File: src/rtl/shared_pkg.sv
// Shared types and default widths for the SPI/host RAM arbiter.
package shared_pkg;

  localparam int MEM_WIDTH = 8;
  localparam int ADDR_SIZE = 8;

  typedef enum logic [1:0] {
    ARB_IDLE  = 2'd0,
    ARB_ISSUE = 2'd1,
    ARB_RDATA = 2'd2
  } arb_state_e;

  typedef enum logic [1:0] {
    WR_ADDR = 2'b00,
    WR_DATA = 2'b01,
    RD_ADDR = 2'b10,
    RD_DATA = 2'b11
  } spi_cmd_e;

  typedef enum logic {
    OWN_SPI  = 1'b0,
    OWN_HOST = 1'b1
  } owner_e;

endpackage

File: src/rtl/arb_rr2.sv
// Two-requester round-robin grant (SPI vs host). On a tie the requester that
// did not win last time is chosen; last_grant only moves when advance_i is set.
module arb_rr2 (
  input  logic clk,
  input  logic rst_n,
  input  logic req_spi_i,
  input  logic req_host_i,
  input  logic advance_i,
  output logic gnt_any_o,
  output logic gnt_host_o
);
  import shared_pkg::*;

  owner_e last_grant_q;
  owner_e last_grant_d;

  assign gnt_any_o = req_spi_i | req_host_i;

  always_comb begin
    gnt_host_o = req_host_i;
    if (req_spi_i && req_host_i) begin
      gnt_host_o = (last_grant_q == OWN_SPI);
    end
  end

  always_comb begin
    last_grant_d = last_grant_q;
    if (advance_i && gnt_any_o) begin
      last_grant_d = gnt_host_o ? OWN_HOST : OWN_SPI;
    end
  end

  // Reset to HOST so SPI wins the first tie.
  always_ff @(posedge clk) begin
    if (!rst_n) begin
      last_grant_q <= OWN_HOST;
    end else begin
      last_grant_q <= last_grant_d;
    end
  end

endmodule

File: src/rtl/spi_ram_arbiter.sv
// Arbitrates a single-port RAM between an SPI command stream and a host port.
// SPI data accesses wait in a one-entry buffer; the host holds its request until granted.
module spi_ram_arbiter #(
  parameter int MEM_WIDTH = shared_pkg::MEM_WIDTH,
  parameter int ADDR_SIZE = shared_pkg::ADDR_SIZE
) (
  input  logic                 clk,
  input  logic                 rst_n,
  input  logic [MEM_WIDTH+1:0] rx_data,
  input  logic                 rx_valid,
  output logic [MEM_WIDTH-1:0] tx_data,
  output logic                 tx_valid,
  input  logic                 host_req,
  input  logic                 host_we,
  input  logic [ADDR_SIZE-1:0] host_addr,
  input  logic [MEM_WIDTH-1:0] host_wdata,
  output logic                 host_gnt,
  output logic [MEM_WIDTH-1:0] host_rdata,
  output logic                 host_rvalid,
  output logic                 ram_en,
  output logic                 ram_we,
  output logic [ADDR_SIZE-1:0] ram_addr,
  output logic [MEM_WIDTH-1:0] ram_wdata,
  input  logic [MEM_WIDTH-1:0] ram_rdata,
  output logic                 spi_ovf,
  output logic [1:0]           dbg_state_o
);
  import shared_pkg::*;

  arb_state_e           state_q;
  logic                 pend_q;
  logic                 pend_we_q;
  logic [ADDR_SIZE-1:0] pend_addr_q;
  logic [MEM_WIDTH-1:0] pend_data_q;
  logic [ADDR_SIZE-1:0] wr_addr_q;
  logic [ADDR_SIZE-1:0] rd_addr_q;
  owner_e               owner_q;
  logic                 cap_we_q;
  logic [ADDR_SIZE-1:0] cap_addr_q;
  logic [MEM_WIDTH-1:0] cap_data_q;
  logic [MEM_WIDTH-1:0] tx_data_q;
  logic                 tx_valid_q;
  logic [MEM_WIDTH-1:0] host_rdata_q;
  logic                 host_rvalid_q;
  logic                 spi_ovf_q;

  spi_cmd_e             rx_cmd;
  logic [MEM_WIDTH-1:0] rx_payload;
  logic                 rx_access;
  logic                 in_idle;
  logic                 gnt_any;
  logic                 gnt_host;
  logic                 grant_fire;
  logic                 spi_take;

  assign rx_cmd     = spi_cmd_e'(rx_data[MEM_WIDTH+1:MEM_WIDTH]);
  assign rx_payload = rx_data[MEM_WIDTH-1:0];
  assign rx_access  = rx_valid && (rx_cmd == WR_DATA || rx_cmd == RD_DATA);
  assign in_idle    = (state_q == ARB_IDLE);

  arb_rr2 u_arb (
    .clk        (clk),
    .rst_n      (rst_n),
    .req_spi_i  (pend_q),
    .req_host_i (host_req),
    .advance_i  (in_idle),
    .gnt_any_o  (gnt_any),
    .gnt_host_o (gnt_host)
  );

  // Handshake: the host holds req/we/addr/wdata stable; the cycle in which
  // host_gnt is high is the transfer cycle, after which the host may move on.
  assign grant_fire = in_idle && gnt_any;
  assign spi_take   = grant_fire && !gnt_host;
  assign host_gnt   = grant_fire && gnt_host;

  always_ff @(posedge clk) begin
    if (!rst_n) begin
      state_q       <= ARB_IDLE;
      pend_q        <= 1'b0;
      pend_we_q     <= 1'b0;
      pend_addr_q   <= '0;
      pend_data_q   <= '0;
      wr_addr_q     <= '0;
      rd_addr_q     <= '0;
      owner_q       <= OWN_SPI;
      cap_we_q      <= 1'b0;
      cap_addr_q    <= '0;
      cap_data_q    <= '0;
      tx_data_q     <= '0;
      tx_valid_q    <= 1'b0;
      host_rdata_q  <= '0;
      host_rvalid_q <= 1'b0;
      spi_ovf_q     <= 1'b0;
    end else begin
      tx_valid_q    <= 1'b0;
      host_rvalid_q <= 1'b0;
      spi_ovf_q     <= 1'b0;

      if (rx_valid && rx_cmd == WR_ADDR) wr_addr_q <= ADDR_SIZE'(rx_payload);
      if (rx_valid && rx_cmd == RD_ADDR) rd_addr_q <= ADDR_SIZE'(rx_payload);

      // A new SPI access loaded in the grant cycle is a refill, not an overflow.
      if (spi_take) pend_q <= 1'b0;
      if (rx_access) begin
        pend_q      <= 1'b1;
        pend_we_q   <= (rx_cmd == WR_DATA);
        pend_addr_q <= (rx_cmd == WR_DATA) ? wr_addr_q : rd_addr_q;
        pend_data_q <= rx_payload;
        if (pend_q && !spi_take) spi_ovf_q <= 1'b1;
      end

      case (state_q)
        ARB_IDLE: begin
          if (grant_fire) begin
            owner_q    <= gnt_host ? OWN_HOST : OWN_SPI;
            cap_we_q   <= gnt_host ? host_we : pend_we_q;
            cap_addr_q <= gnt_host ? host_addr : pend_addr_q;
            cap_data_q <= gnt_host ? host_wdata : pend_data_q;
            state_q    <= ARB_ISSUE;
          end
        end
        ARB_ISSUE: begin
          state_q <= cap_we_q ? ARB_IDLE : ARB_RDATA;
        end
        ARB_RDATA: begin
          if (owner_q == OWN_HOST) begin
            host_rdata_q  <= ram_rdata;
            host_rvalid_q <= 1'b1;
          end else begin
            tx_data_q  <= ram_rdata;
            tx_valid_q <= 1'b1;
          end
          state_q <= ARB_IDLE;
        end
        default: state_q <= ARB_IDLE;
      endcase
    end
  end

  assign ram_en      = (state_q == ARB_ISSUE);
  assign ram_we      = ram_en && cap_we_q;
  assign ram_addr    = cap_addr_q;
  assign ram_wdata   = cap_data_q;
  assign tx_data     = tx_data_q;
  assign tx_valid    = tx_valid_q;
  assign host_rdata  = host_rdata_q;
  assign host_rvalid = host_rvalid_q;
  assign spi_ovf     = spi_ovf_q;
  assign dbg_state_o = state_q;

endmodule

File: config.mk
export PLATFORM = asap7
export DESIGN_NAME = spi_ram_arbiter
export DESIGN_NICKNAME = d
export VERILOG_FILES = /design/src/rtl/shared_pkg.sv /design/src/rtl/arb_rr2.sv /design/src/rtl/spi_ram_arbiter.sv
export SDC_FILE = /design/constraint.sdc
export NUM_CORES = 1
export LEC_CHECK = 0
export BUFFER_PORTS_ARGS = -buffer_cell BUFx2_ASAP7_75t_R
export CORE_MARGIN = 1.2
export CORE_UTILIZATION = 35
export CORNER = BC
export DETAILED_ROUTE_END_ITERATION = 16
export PLACE_DENSITY = 0.62
export SYNTH_ARGS = -nofsm -noshare
export SYNTH_HDL_FRONTEND = slang
export SYNTH_HIERARCHICAL = 1
export SYNTH_MINIMUM_KEEP_SIZE = 0
export SYNTH_SLANG_ARGS = --single-unit
File: constraint.sdc
# times in ps, capacitances in fF
create_clock -name clk -period 230 [get_ports clk]
set_input_delay 11.5 -clock clk [delete_from_list [all_inputs] [get_ports clk]]
set_output_delay 11.5 -clock clk [all_outputs]
set_load 1 [all_outputs]
## Word-level counts from Yosys, hierarchy flattened

Index checks and enable logic that the tools add are counted.

| storage, ports and cells | value |
|---|---|
| register bits after elaboration | 74 |
| input port bits | 39 |

| operators by class | value |
|---|---|
| eq/ne operators | 6 |
| multiplexer cells | 14 |
| bitwise logic cells | 3 |
| reduce and logical (&&, ||, !) cells | 20 |

Operators by type and width:

| operator | count |
|---|---|
| $mux W8 | 3 |
| $reduce_and A2 Y1 | 5 |
| $logic_and A1 B1 Y1 | 9 |
| $mux W1 | 8 |
| $eq A2 B2 Y1 const B | 3 |
| $eq A2 B1 Y1 const B | 2 |
| $logic_not A2 Y1 | 2 |
| $mux W2 | 2 |
| $pmux W2 S2 | 1 |
| $logic_not A1 Y1 | 2 |
| $ne A2 B2 Y1 const B | 1 |
| $not A1 Y1 | 2 |
| $reduce_bool A2 Y1 | 1 |
| $logic_or A1 B1 Y1 | 1 |
| $or A1 B1 Y1 | 1 |

## Longest topological paths before layout

Gate-level depths: netlist (run 1).

| logic depth | value |
|---|---|
| word-level depth | 7 |
| depth in mapped cells | 8 |
| mapped depth without buffers | 6 |

## By module

The synthesis (run 1) kept the hierarchy.

Modules (own cells, without submodules):

| module | times used | cells an instance | area each (µm²) | sequential area each (µm²) |
|---|---|---|---|---|
| spi_ram_arbiter | 1 | 362 | 47.268 | 21.287 |
| arb_rr2 | 1 | 8 | 0.904 | 0.292 |

## Least setup slack after synthesis (run 1)

Ideal clock, no wire load.

| timing | value |
|---|---|
| kind | register to register |
| from | register pend_q |
| to | register cap_addr_q[0] (netlist: ram_addr[0]) |
| arrival | 152.4 ps |
| data required time | 219.9 ps |
| path slack | 67.6 ps |
| cell stages (with the launch flop) | 9 |
| path buffers | 2 |
| path through | DFFHQNx1 > INVx1 > INVx1 > OA21x2 > BUFx6f > BUFx4f > NOR2x1 > AO21x1 > OA211x2 |

| on the way | value |
|---|---|
| word-level cells in the longest chain between the ends | 3 |
| elaborated cells between the ends (all ways) | 6 |
| classes of those cells | mux (2); bitwise (1); reduce/logical (3) |

RTL lines:

| element | RTL line | source |
|---|---|---|
| start, declared | spi_ram_arbiter.sv:31 | `logic pend_q;` |
| start signal, assigned | spi_ram_arbiter.sv:80 | `pend_q <= 1'b0;` |
| start signal, assigned | spi_ram_arbiter.sv:104 | `if (spi_take) pend_q <= 1'b0;` |
| start signal, assigned | spi_ram_arbiter.sv:106 | `pend_q <= 1'b1;` |
| $logic_and A1 B1 Y1 | arb_rr2.sv:21 | `if (req_spi_i && req_host_i) begin` |
| $mux W1 | arb_rr2.sv:21 |  |
| named net gnt_host | spi_ram_arbiter.sv:52 | `logic gnt_host;` |
| $mux W8 | spi_ram_arbiter.sv:118 | `cap_addr_q <= gnt_host ? host_addr : pend_addr_q;` |
| end signal, assigned | spi_ram_arbiter.sv:118 |  |
| end, declared | spi_ram_arbiter.sv:39 | `logic [ADDR_SIZE-1:0] cap_addr_q;` |

The timed path passes the listed nets, and every way through them passes these cells.
A chain may end at the register's enable or synchronous reset.

## Final worst setup path (run 1)

| timing | value |
|---|---|
| from | register pend_q |
| to | output host_gnt |

| on the way | value |
|---|---|
| word-level cells in the longest chain between the ends | 3 |
| elaborated cells between the ends (all ways) | 5 |
| classes of those cells | mux (1); bitwise (1); reduce/logical (3) |

RTL lines:

| element | RTL line | source |
|---|---|---|
| $logic_and A1 B1 Y1 | arb_rr2.sv:21 |  |
| $mux W1 | arb_rr2.sv:21 |  |
| named net gnt_host | spi_ram_arbiter.sv:52 |  |
| $logic_and A1 B1 Y1 | spi_ram_arbiter.sv:75 | `assign host_gnt = grant_fire && gnt_host;` |
| end, declared | spi_ram_arbiter.sv:17 | `output logic host_gnt,` |

The timed path passes the listed nets, and every way through them passes these cells.

==> results of run 1 <==
-- path summary, 6_finish.rpt --
kind	start	endpoint	slack, ps	cells past startpoint
worst max-delay path	pend_q	host_gnt	38	5
worst min-delay path	rst_n	u_arb/last_grant_q	2	2
worst max register to register	pend_q	ram_wdata[2]	50	7
worst min register to register	cap_we_q	dbg_state_o[1]	43	1
-- placed cells by master, fill, tap and decap left out, types with 12 or more instances in the layout --
| master | synthesis | routed |
|---|---|---|
| AO21x1 | 17 | 17 |
| OR4x1 | 32 | 32 |
| DFFHQNx1 | 74 | 74 |
| OA21x2 | 12 | 12 |
| BUFx2 | 14 | 116 |
| NAND2x1 | 35 | 35 |
| OA211x2 | 66 | 66 |
| INVx1 | 57 | 57 |
| NOR2x1 | 25 | 25 |
-- metal layers --
metal	vias up	share of wire [%]	global-route usage, %
M1	1471	-	-
M2	1851	41	13.6
M3	169	45	11.0
M4	51	9.6	3.28
M5	0	4.3	2.40
M6	0	0	0
M7	-	0	0
-- cell families (layout without fill, tap and decap cells) --
group / after synthesis / in the layout / synth area share [%]
buf+inv: 88 / 197 / 11.2
compound gates: 97 / 97 / 22.1
simple gates: 111 / 111 / 21.9
flops: 74 / 74 / 44.8
-- cells in the mapped netlist, drive strengths merged --
cell type   n
AND2        6
AO21       17
BUF        27
NAND3       1
OR2         1
OR4        32
AND3       10
OAI21       1
OA211      66
DFFHQN     74
OA21       12
AOI21       1
INV        61
NOR2       25
NAND2      36
-- cell type report --
class	count	area [µm²]
Inverter	61	2.77
Clock inverter	1	0.0729
Fill cell	695	73.5
Sequential cell	74	21.6
Multi-Input combinational cell	208	21.2
Tap cell	84	2.45
Timing Repair Buffer	121	9.08
Clock buffer	14	1.57
-- power groups by stage --
stage / Combinational [µW] / Clock [µW] / Sequential [µW]
final: 203 / 323 / 549
after global routing: 214 / 345 / 551
after CTS: 204 / 332 / 550
after detailed placement: 190 / 0 / 566
after global placement: 189 / 0 / 567
after floorplan: 150 / 0 / 564
-- flip-flops by register name, summed over array words and instances (netlist names), 2 cells and up --
signal / flops
dbg_state_o: 2
host_rdata: 8
pend_addr_q: 8
pend_data_q: 8
ram_addr: 8
ram_wdata: 8
rd_addr_q: 8
tx_data: 8
wr_addr_q: 8
-- per-stage QoR --
step	setup WS [ps]	instances	instance area, µm²	hold slack [ps]	utilization (%)
after floorplan	67.6	370	48.2	6.09	-
after global placement	51.0	511	54.4	31.7	41.1
after detailed placement	46.6	511	54.4	32.2	41.1
after CTS	35.3	562	58.7	0.121	44.3
after global routing	27.6	563	58.7	0.255	44.4
final	37.8	563	58.7	1.52	44.4
==> impl_metrics.tcl, run 1 <==
set metrics [dict create \
    fin_crit_sh_pct 83.5 \
    report.final.slew_viol_count 0 \
    grt_pass1_vias 3257 \
    first_pass_iters 3 \
    end_kind "output port" \
    swShare_pct 26.3 \
    wl_m3_um 433 \
    ant_nets 0 \
    cts_setup_buffers 0 \
    cp_slowest_cell "DFFHQNx1" \
    ys_ff_latch 74 \
    p_per_area_nw_per_um2 18300 \
    setup-violations-final 0 \
    cts_tree "built" \
    outcome "finished, final reports clean" \
    vias_per_cell 6.29 \
    fin_skew_ps 2.58 \
    grt_max_degree 38 \
    clk_pin_slew_ps 17 \
    fp-row-count 42 \
    seqPwrFrac_pct 51.1 \
    yosysTopAreaCell "DFFHQNx1" \
    crit_type "reg -> out" \
    cts_buffers 9 \
    p_comb_share_pct 18.9 \
    post-route-min-period_ps 192 \
    synthesis.nets 409 \
    cts-root-buf "BUFx4" \
    ys_warn_count 33 \
    rsz0062_at_grt "no" \
    cts_hold_buf 36 \
    cpLargestDelayFamily "flip-flops" \
    power.leakage_uw 0.0361 \
    report.final.hold_viol_count 0 \
    initial_core_util_pct 36.4 \
    portBuffers 78 \
    via_count 3542 \
    setup_tns_ps 0 \
    crit_chain "INVx1 -> INVx1 -> OA21x2 -> AND3x1 -> BUFx2" \
    max-slew-margin-rel_pct 71.4 \
    fin_nets 514 \
    ys_seq_area_share_pct 44.8 \
    num_antenna_cells 0 \
    drt_first_iter_violations 85 \
    syn_area_um2 48.2 \
    peakVddDrop_mv 4.27 \
    drive_gt1_share_pct 47.6 \
    required_ps 219 \
    dpl.hpwl_um 697 \
    grt_pass1_wl_um 1540 \
    die_height_um 14.1 \
    critPathBufInv 3 \
    synth_top_area_share_pct 44.8 \
    gp_congestion 0.507 \
    min_path_type "in -> reg" \
    wl_m2_um 400 \
    coreArea_um2 132 \
    worstPathArrival_ps 181 \
    die_area_um2 200 \
    area_growth_pct 21.9 \
    wl_m4_um 93 \
    clk_path_buf_depth 2 \
    grt.overflow.total 0 \
    cap_violations 0 \
    cts_resized 0 \
    cp-start-kind "flop" \
    gr-usage-all-layers_pct 6.13 \
    netlist_instances 370 \
    avgSynthCellArea_um2 0.130 \
    switchingPower_uw 282 \
    synthTopCellsByArea "DFFHQNx1 (45%), OA211x2 (16%), OR4x1 (6.8%)" \
    max_stage_delay_ps 38 \
    num_io_pins 79 \
    clkPwrFrac_pct 30.1 \
    clk_latency_ps 47 \
    total_power_uw 1080 \
    crit_top_cell "INVx1" \
    clock_sinks 74 \
    die_x_um 14.1 \
    tightest_slew_ps 91.4 \
    yosysUniqueCellTypes 23 \
    wl_per_cell_um 1.72 \
    ctsHtreeMaxLevel 3 \
    wl_um 970 \
    internal-power_uw 793 \
    crit_path_max_fanout 15 \
    fmax_mhz 5200 \
    drc 0 \
]
Power figures use the tool's default switching activity.
==> run 2, diff against run 1 <==
Clock period 230 ps to 195 ps, I/O delays scaled along.
==> impl_metrics.tcl, run 2 (synthesis results as in run 1) <==
set metrics [dict create \
    outcome "finished, final reports clean" \
    report.final.hold_viol_count 0 \
    num_antenna_cells 0 \
    grt_max_degree 36 \
    via_count 3595 \
    placed_area_um2 55.1 \
    fmax_mhz 5460 \
    num_io_pins 79 \
    worstPathArrival_ps 173 \
    coreArea_um2 132 \
    grt.overflow.total 0 \
    die_height_um 14.1 \
    p_comb_share_pct 18.4 \
    cp-start-kind "flop" \
    fp-row-count 42 \
    fin_skew_ps 2.64 \
    max_stage_delay_ps 37 \
    end_kind "output port" \
    p_per_area_nw_per_um2 22600 \
    place_inst 518 \
    ctsHtreeMaxLevel 3 \
    grt_pass1_wl_um 1550 \
    min_path_type "in -> reg" \
    dp_slack_ps 24.7 \
    gr-max-usage-layer "M2" \
    die_area_um2 200 \
    internal-power_uw 1010 \
    rrSetupSlack_ps 24 \
    power.leakage_uw 0.0374 \
    drc 0 \
    seqPwrFrac_pct 47.7 \
    use_m3_pct 11.2 \
    gp_congestion 0.515 \
    cts_buffers 9 \
    setup-violations-final 0 \
    setup_tns_ps 0 \
    fin_nets 525 \
    design_area_um2 60.2 \
    critPathBufInv 4 \
    cap_violations 0 \
    gr-usage-all-layers_pct 6.06 \
    area_growth_pct 25.0 \
    cp_slowest_cell "DFFHQNx1" \
    crit_path_max_fanout 6 \
    cts_resized 0 \
    drive_gt1_share_pct 48.9 \
    layout_common_cells "BUFx2 (118), DFFHQNx1 (74), OA211x2 (66)" \
    report.final.slew_viol_count 0 \
    cpLargestDelayFamily "buffers and inverters" \
    switchingPower_uw 351 \
    peakVddDrop_mv 5.74 \
    clkPwrFrac_pct 33.9 \
    final_common_cell "BUFx2" \
    dpl.hpwl_um 708 \
    crit_type "reg -> out" \
    ant_nets 0 \
    initial_core_util_pct 36.4 \
    tightest_slew_ps 88.1 \
    crit_top_cell "INVx1" \
    first_pass_iters 2 \
    seq_area_um2 21.6 \
    max-slew-margin-rel_pct 72.5 \
    clk_path_buf_depth 2 \
    clock_sinks 74 \
    wl_per_cell_um 1.70 \
    vias_per_cell 6.25 \
    required_ps 185 \
    post-route-min-period_ps 183 \
    wl_um 980 \
    worst_slack_ps 12.0 \
    multi_input_area_um2 21.2 \
    cts-root-buf "BUFx4" \
    drt_first_iter_violations 42 \
    use_m4_pct 2.68 \
    clk_latency_ps 46 \
    die_x_um 14.1 \
    grt_pass1_vias 3341 \
    portBuffers 78 \
    swShare_pct 25.8 \
    cts_tree "built" \
    clk_pin_slew_ps 18 \
    n_fill_cell 721 \
    final_cells 575 \
    gr-usage-m2_pct 13.6 \
    crit_chain "INVx1 -> INVx1 -> OA21x2 -> BUFx3 -> AND3x1 -> BUFx2" \
    rsz0062_at_grt "no" \
    fin_crit_sh_pct 93.8 \
]
[run 2: cell types whose count changed in the layout (fill, tap and decap cells not counted), sizes merged]
cell  change
BUF      +11
INV       +1
[run 2: area by class of cell]
class | instances | area share, %
Clock buffer | 14 | 3.22
Clock inverter | 2 | 0.242
Inverter | 61 | 4.60
Multi-Input combinational cell | 208 | 35.2
Sequential cell | 74 | 35.8
Tap cell | 84 | 4.07
Timing Repair Buffer | 132 | 16.8
[run 2: tightest hold or removal path, stage by stage]
cell and delay (ps):
BUFx2 11, OR4x1 12, OA211x2 16
[run 2: final timing paths]
path,to,start,cells after the start
worst min register to register,dbg_state_o[1],cap_we_q,1
worst max register to register,ram_wdata[1],pend_q,8
worst max-delay path,host_gnt,pend_q,6
worst min-delay path,tx_data[1],ram_rdata[1],3
[run 2: power groups by stage]
stage               logic, µW  clock network (µW)  registers (µW)
floorplan                 177                   0             665
global placement          231                   0             668
detailed placement        232                   0             668
CTS                       250                 465             648
global route              263                 480             649
finish                    250                 461             647
[run 2: metal layers]
layer  up-vias  routed length, µm
M1        1494                  -
M2        1887                413
M3         169                436
M4          45                 85
M5           0                 45
M6           0                  0
M7           -                  0
[run 2: what timing repair did]
item                                   in CTS  in global routing
hold buffers                               38                  2
setup buffers                               1                  0
setup endpoints to repair                   1                  0
endpoints found under the hold margin      31                  2
[run 2: stage by stage]
stage                     total power, µW  utilization, %  hold slack, ps
after global placement                899            41.7            29.6
after CTS                            1360            45.4           0.376
after floorplan                       842               -            4.34
final                                1360            45.5            2.17
after global routing                 1390            45.5           0.632
after detailed placement              900            41.7            29.5
==> run 3, diff against run 2 <==
Settings changed: ABC_CLOCK_PERIOD_IN_PS set to 195, SYNTH_HIERARCHICAL 1 to unset, SYNTH_MINIMUM_KEEP_SIZE 0 to unset.
==> impl_metrics.tcl, run 3 <==
set metrics [dict create \
    outcome "finished, final reports clean" \
    fin_skew_ps 2.63 \
    fin_nets 501 \
    final_common_cell "BUFx2" \
    fmax_mhz 5490 \
    grt.overflow.total 0 \
    wl_m3_um 407 \
    ys_seq_area_share_pct 46.6 \
    power.leakage_uw 0.0346 \
    initial_core_util_pct 35.7 \
    dp_slack_ps 28.2 \
    layout_common_cells "BUFx2 (127), DFFHQNx1 (73), NAND2x1 (60), OA211x2 (60), INVx1 (50)" \
    synth_top_area_share_pct 46.6 \
    grt_max_degree 36 \
    cts_buffers 9 \
    die_area_um2 193 \
    clock_sinks 74 \
    tightest_slew_ps 97.1 \
    cts-root-buf "BUFx4" \
    yosysTopAreaCell "DFFHQNx1" \
    clk_pin_slew_ps 17 \
    min_path_type "in -> reg" \
    place_inst 488 \
    clk_path_buf_depth 2 \
    clk_latency_ps 46 \
    area_growth_pct 24.5 \
    coreArea_um2 130 \
    crit_path_max_fanout 10 \
    required_ps 185 \
    wl_per_cell_um 1.64 \
    synth_common_cells "DFFHQNx1 (74), NAND2x1 (60), OA211x2 (60)" \
    final_cells 550 \
    crit_type "reg -> out" \
    seq_area_um2 21.6 \
    ys_ff_latch 74 \
    synthArstFlopShare_pct 0 \
    syn_area_um2 46.3 \
    synthesis.nets 384 \
    drive_gt1_share_pct 50.4 \
    fin_hold_ws_ps 3.70 \
    ant_nets 0 \
    via_count 3342 \
    multi_input_area_um2 19.7 \
    peakVddDrop_mv 6.91 \
    gp_congestion 0.515 \
    vias_per_cell 6.08 \
    drc 0 \
    dpl.hpwl_um 651 \
    fp-row-count 42 \
    ctsHtreeMaxLevel 3 \
    wl_m2_um 383 \
    grt_pass1_vias 3213 \
    worstPathArrival_ps 172 \
    wl_um 903 \
    routed.top_layer "M5" \
    num_antenna_cells 0 \
    end_kind "output port" \
    synthTopCellsByArea "DFFHQNx1 (47%), OA211x2 (15%), NAND2x1 (11%)" \
    drt_first_iter_violations 58 \
    grt_pass1_wl_um 1500 \
    netlist_instances 345 \
    portBuffers 78 \
    rsz0062_at_grt "no" \
    die_height_um 13.9 \
    rrSetupSlack_ps 32 \
    avgSynthCellArea_um2 0.134 \
    die_x_um 13.9 \
    cp-start-kind "flop" \
    worst_slack_ps 12.8 \
    fin_crit_sh_pct 93.4 \
    num_io_pins 79 \
    report.final.hold_viol_count 0 \
    cap_violations 0 \
    p_per_area_nw_per_um2 22200 \
    n_fill_cell 690 \
    synthFlopType "DFFHQNx1" \
    gr-usage-all-layers_pct 5.96 \
    max-slew-margin-rel_pct 69.7 \
    cts_tree "built" \
    setup-violations-final 0 \
    synth_most_common_cell "DFFHQNx1" \
    ys_warn_count 1 \
    setup_tns_ps 0 \
    wl_m4_um 67 \
    yosysUniqueCellTypes 22 \
    first_pass_iters 2 \
    report.final.slew_viol_count 0 \
    post-route-min-period_ps 182 \
]
==> run 3: stage by stage <==
step,power [µW],util [%],cell area [µm²]
2_1_floorplan,831,-,46.3
3_3_place_gp,879,40.4,52.5
3_5_place_dp,881,40.4,52.5
4_1_cts,1290,44.4,57.6
5_1_grt,1320,44.4,57.6
6_report,1280,44.4,57.6
==> run 3: what timing repair did <==
action,4_1_cts,5_1_grt
setup endpoints to repair,0,1
gates resized for setup,0,1
hold buffers,47,0
setup buffers,0,0
hold endpoints to repair,49,0
==> run 3: power by group <==
group	total, µW	internal, µW	leakage [µW]	switching, µW
sequential	646	622	0.0121	24.4
clock	400	207	0.00136	193
combinational	233	128	0.0212	105
total	1280	956	0.0346	323
==> run 3: worst max-delay path, cell delays in order, from the launching register on <==
cell and delay (ps):
DFFHQNx2 51, NAND2x1 23, OR2x2 30, INVx1 8
BUFx2 14
==> run 3: metal layers <==
| layer | vias to the layer above | GRT usage (%) |
|---|---|---|
| M1 | 1381 | - |
| M2 | 1752 | 13.4 |
| M3 | 168 | 11.0 |
| M4 | 41 | 2.47 |
| M5 | 0 | 2.41 |
| M6 | 0 | 0 |
| M7 | - | 0 |
==> run 3: cell type report <==
type                    count  area share [%]
flip-flops and latches     74            37.5
multi-input cells         193            34.1
repair buffers            132            17.1
well taps                  84            4.25
inverters                  52            4.15
clock buffers              14            2.86
clock inverters             1           0.126
==> run 3: kinds of logic after synthesis <==
| family | after synthesis | synth area share [%] |
|---|---|---|
| compound gates | 91 | 23.1 |
| buf+inv | 78 | 10.9 |
| simple gates | 102 | 19.4 |
| flops | 74 | 46.6 |
==> run 3: worst paths after layout <==
path                       start        endpoint  cells past startpoint
setup / recovery  dbg_state_o[1]        host_gnt                      4
hold / removal          rx_valid         spi_ovf                      4
setup reg to reg          pend_q     ram_addr[4]                      5
hold reg to reg         cap_we_q  dbg_state_o[1]                      1
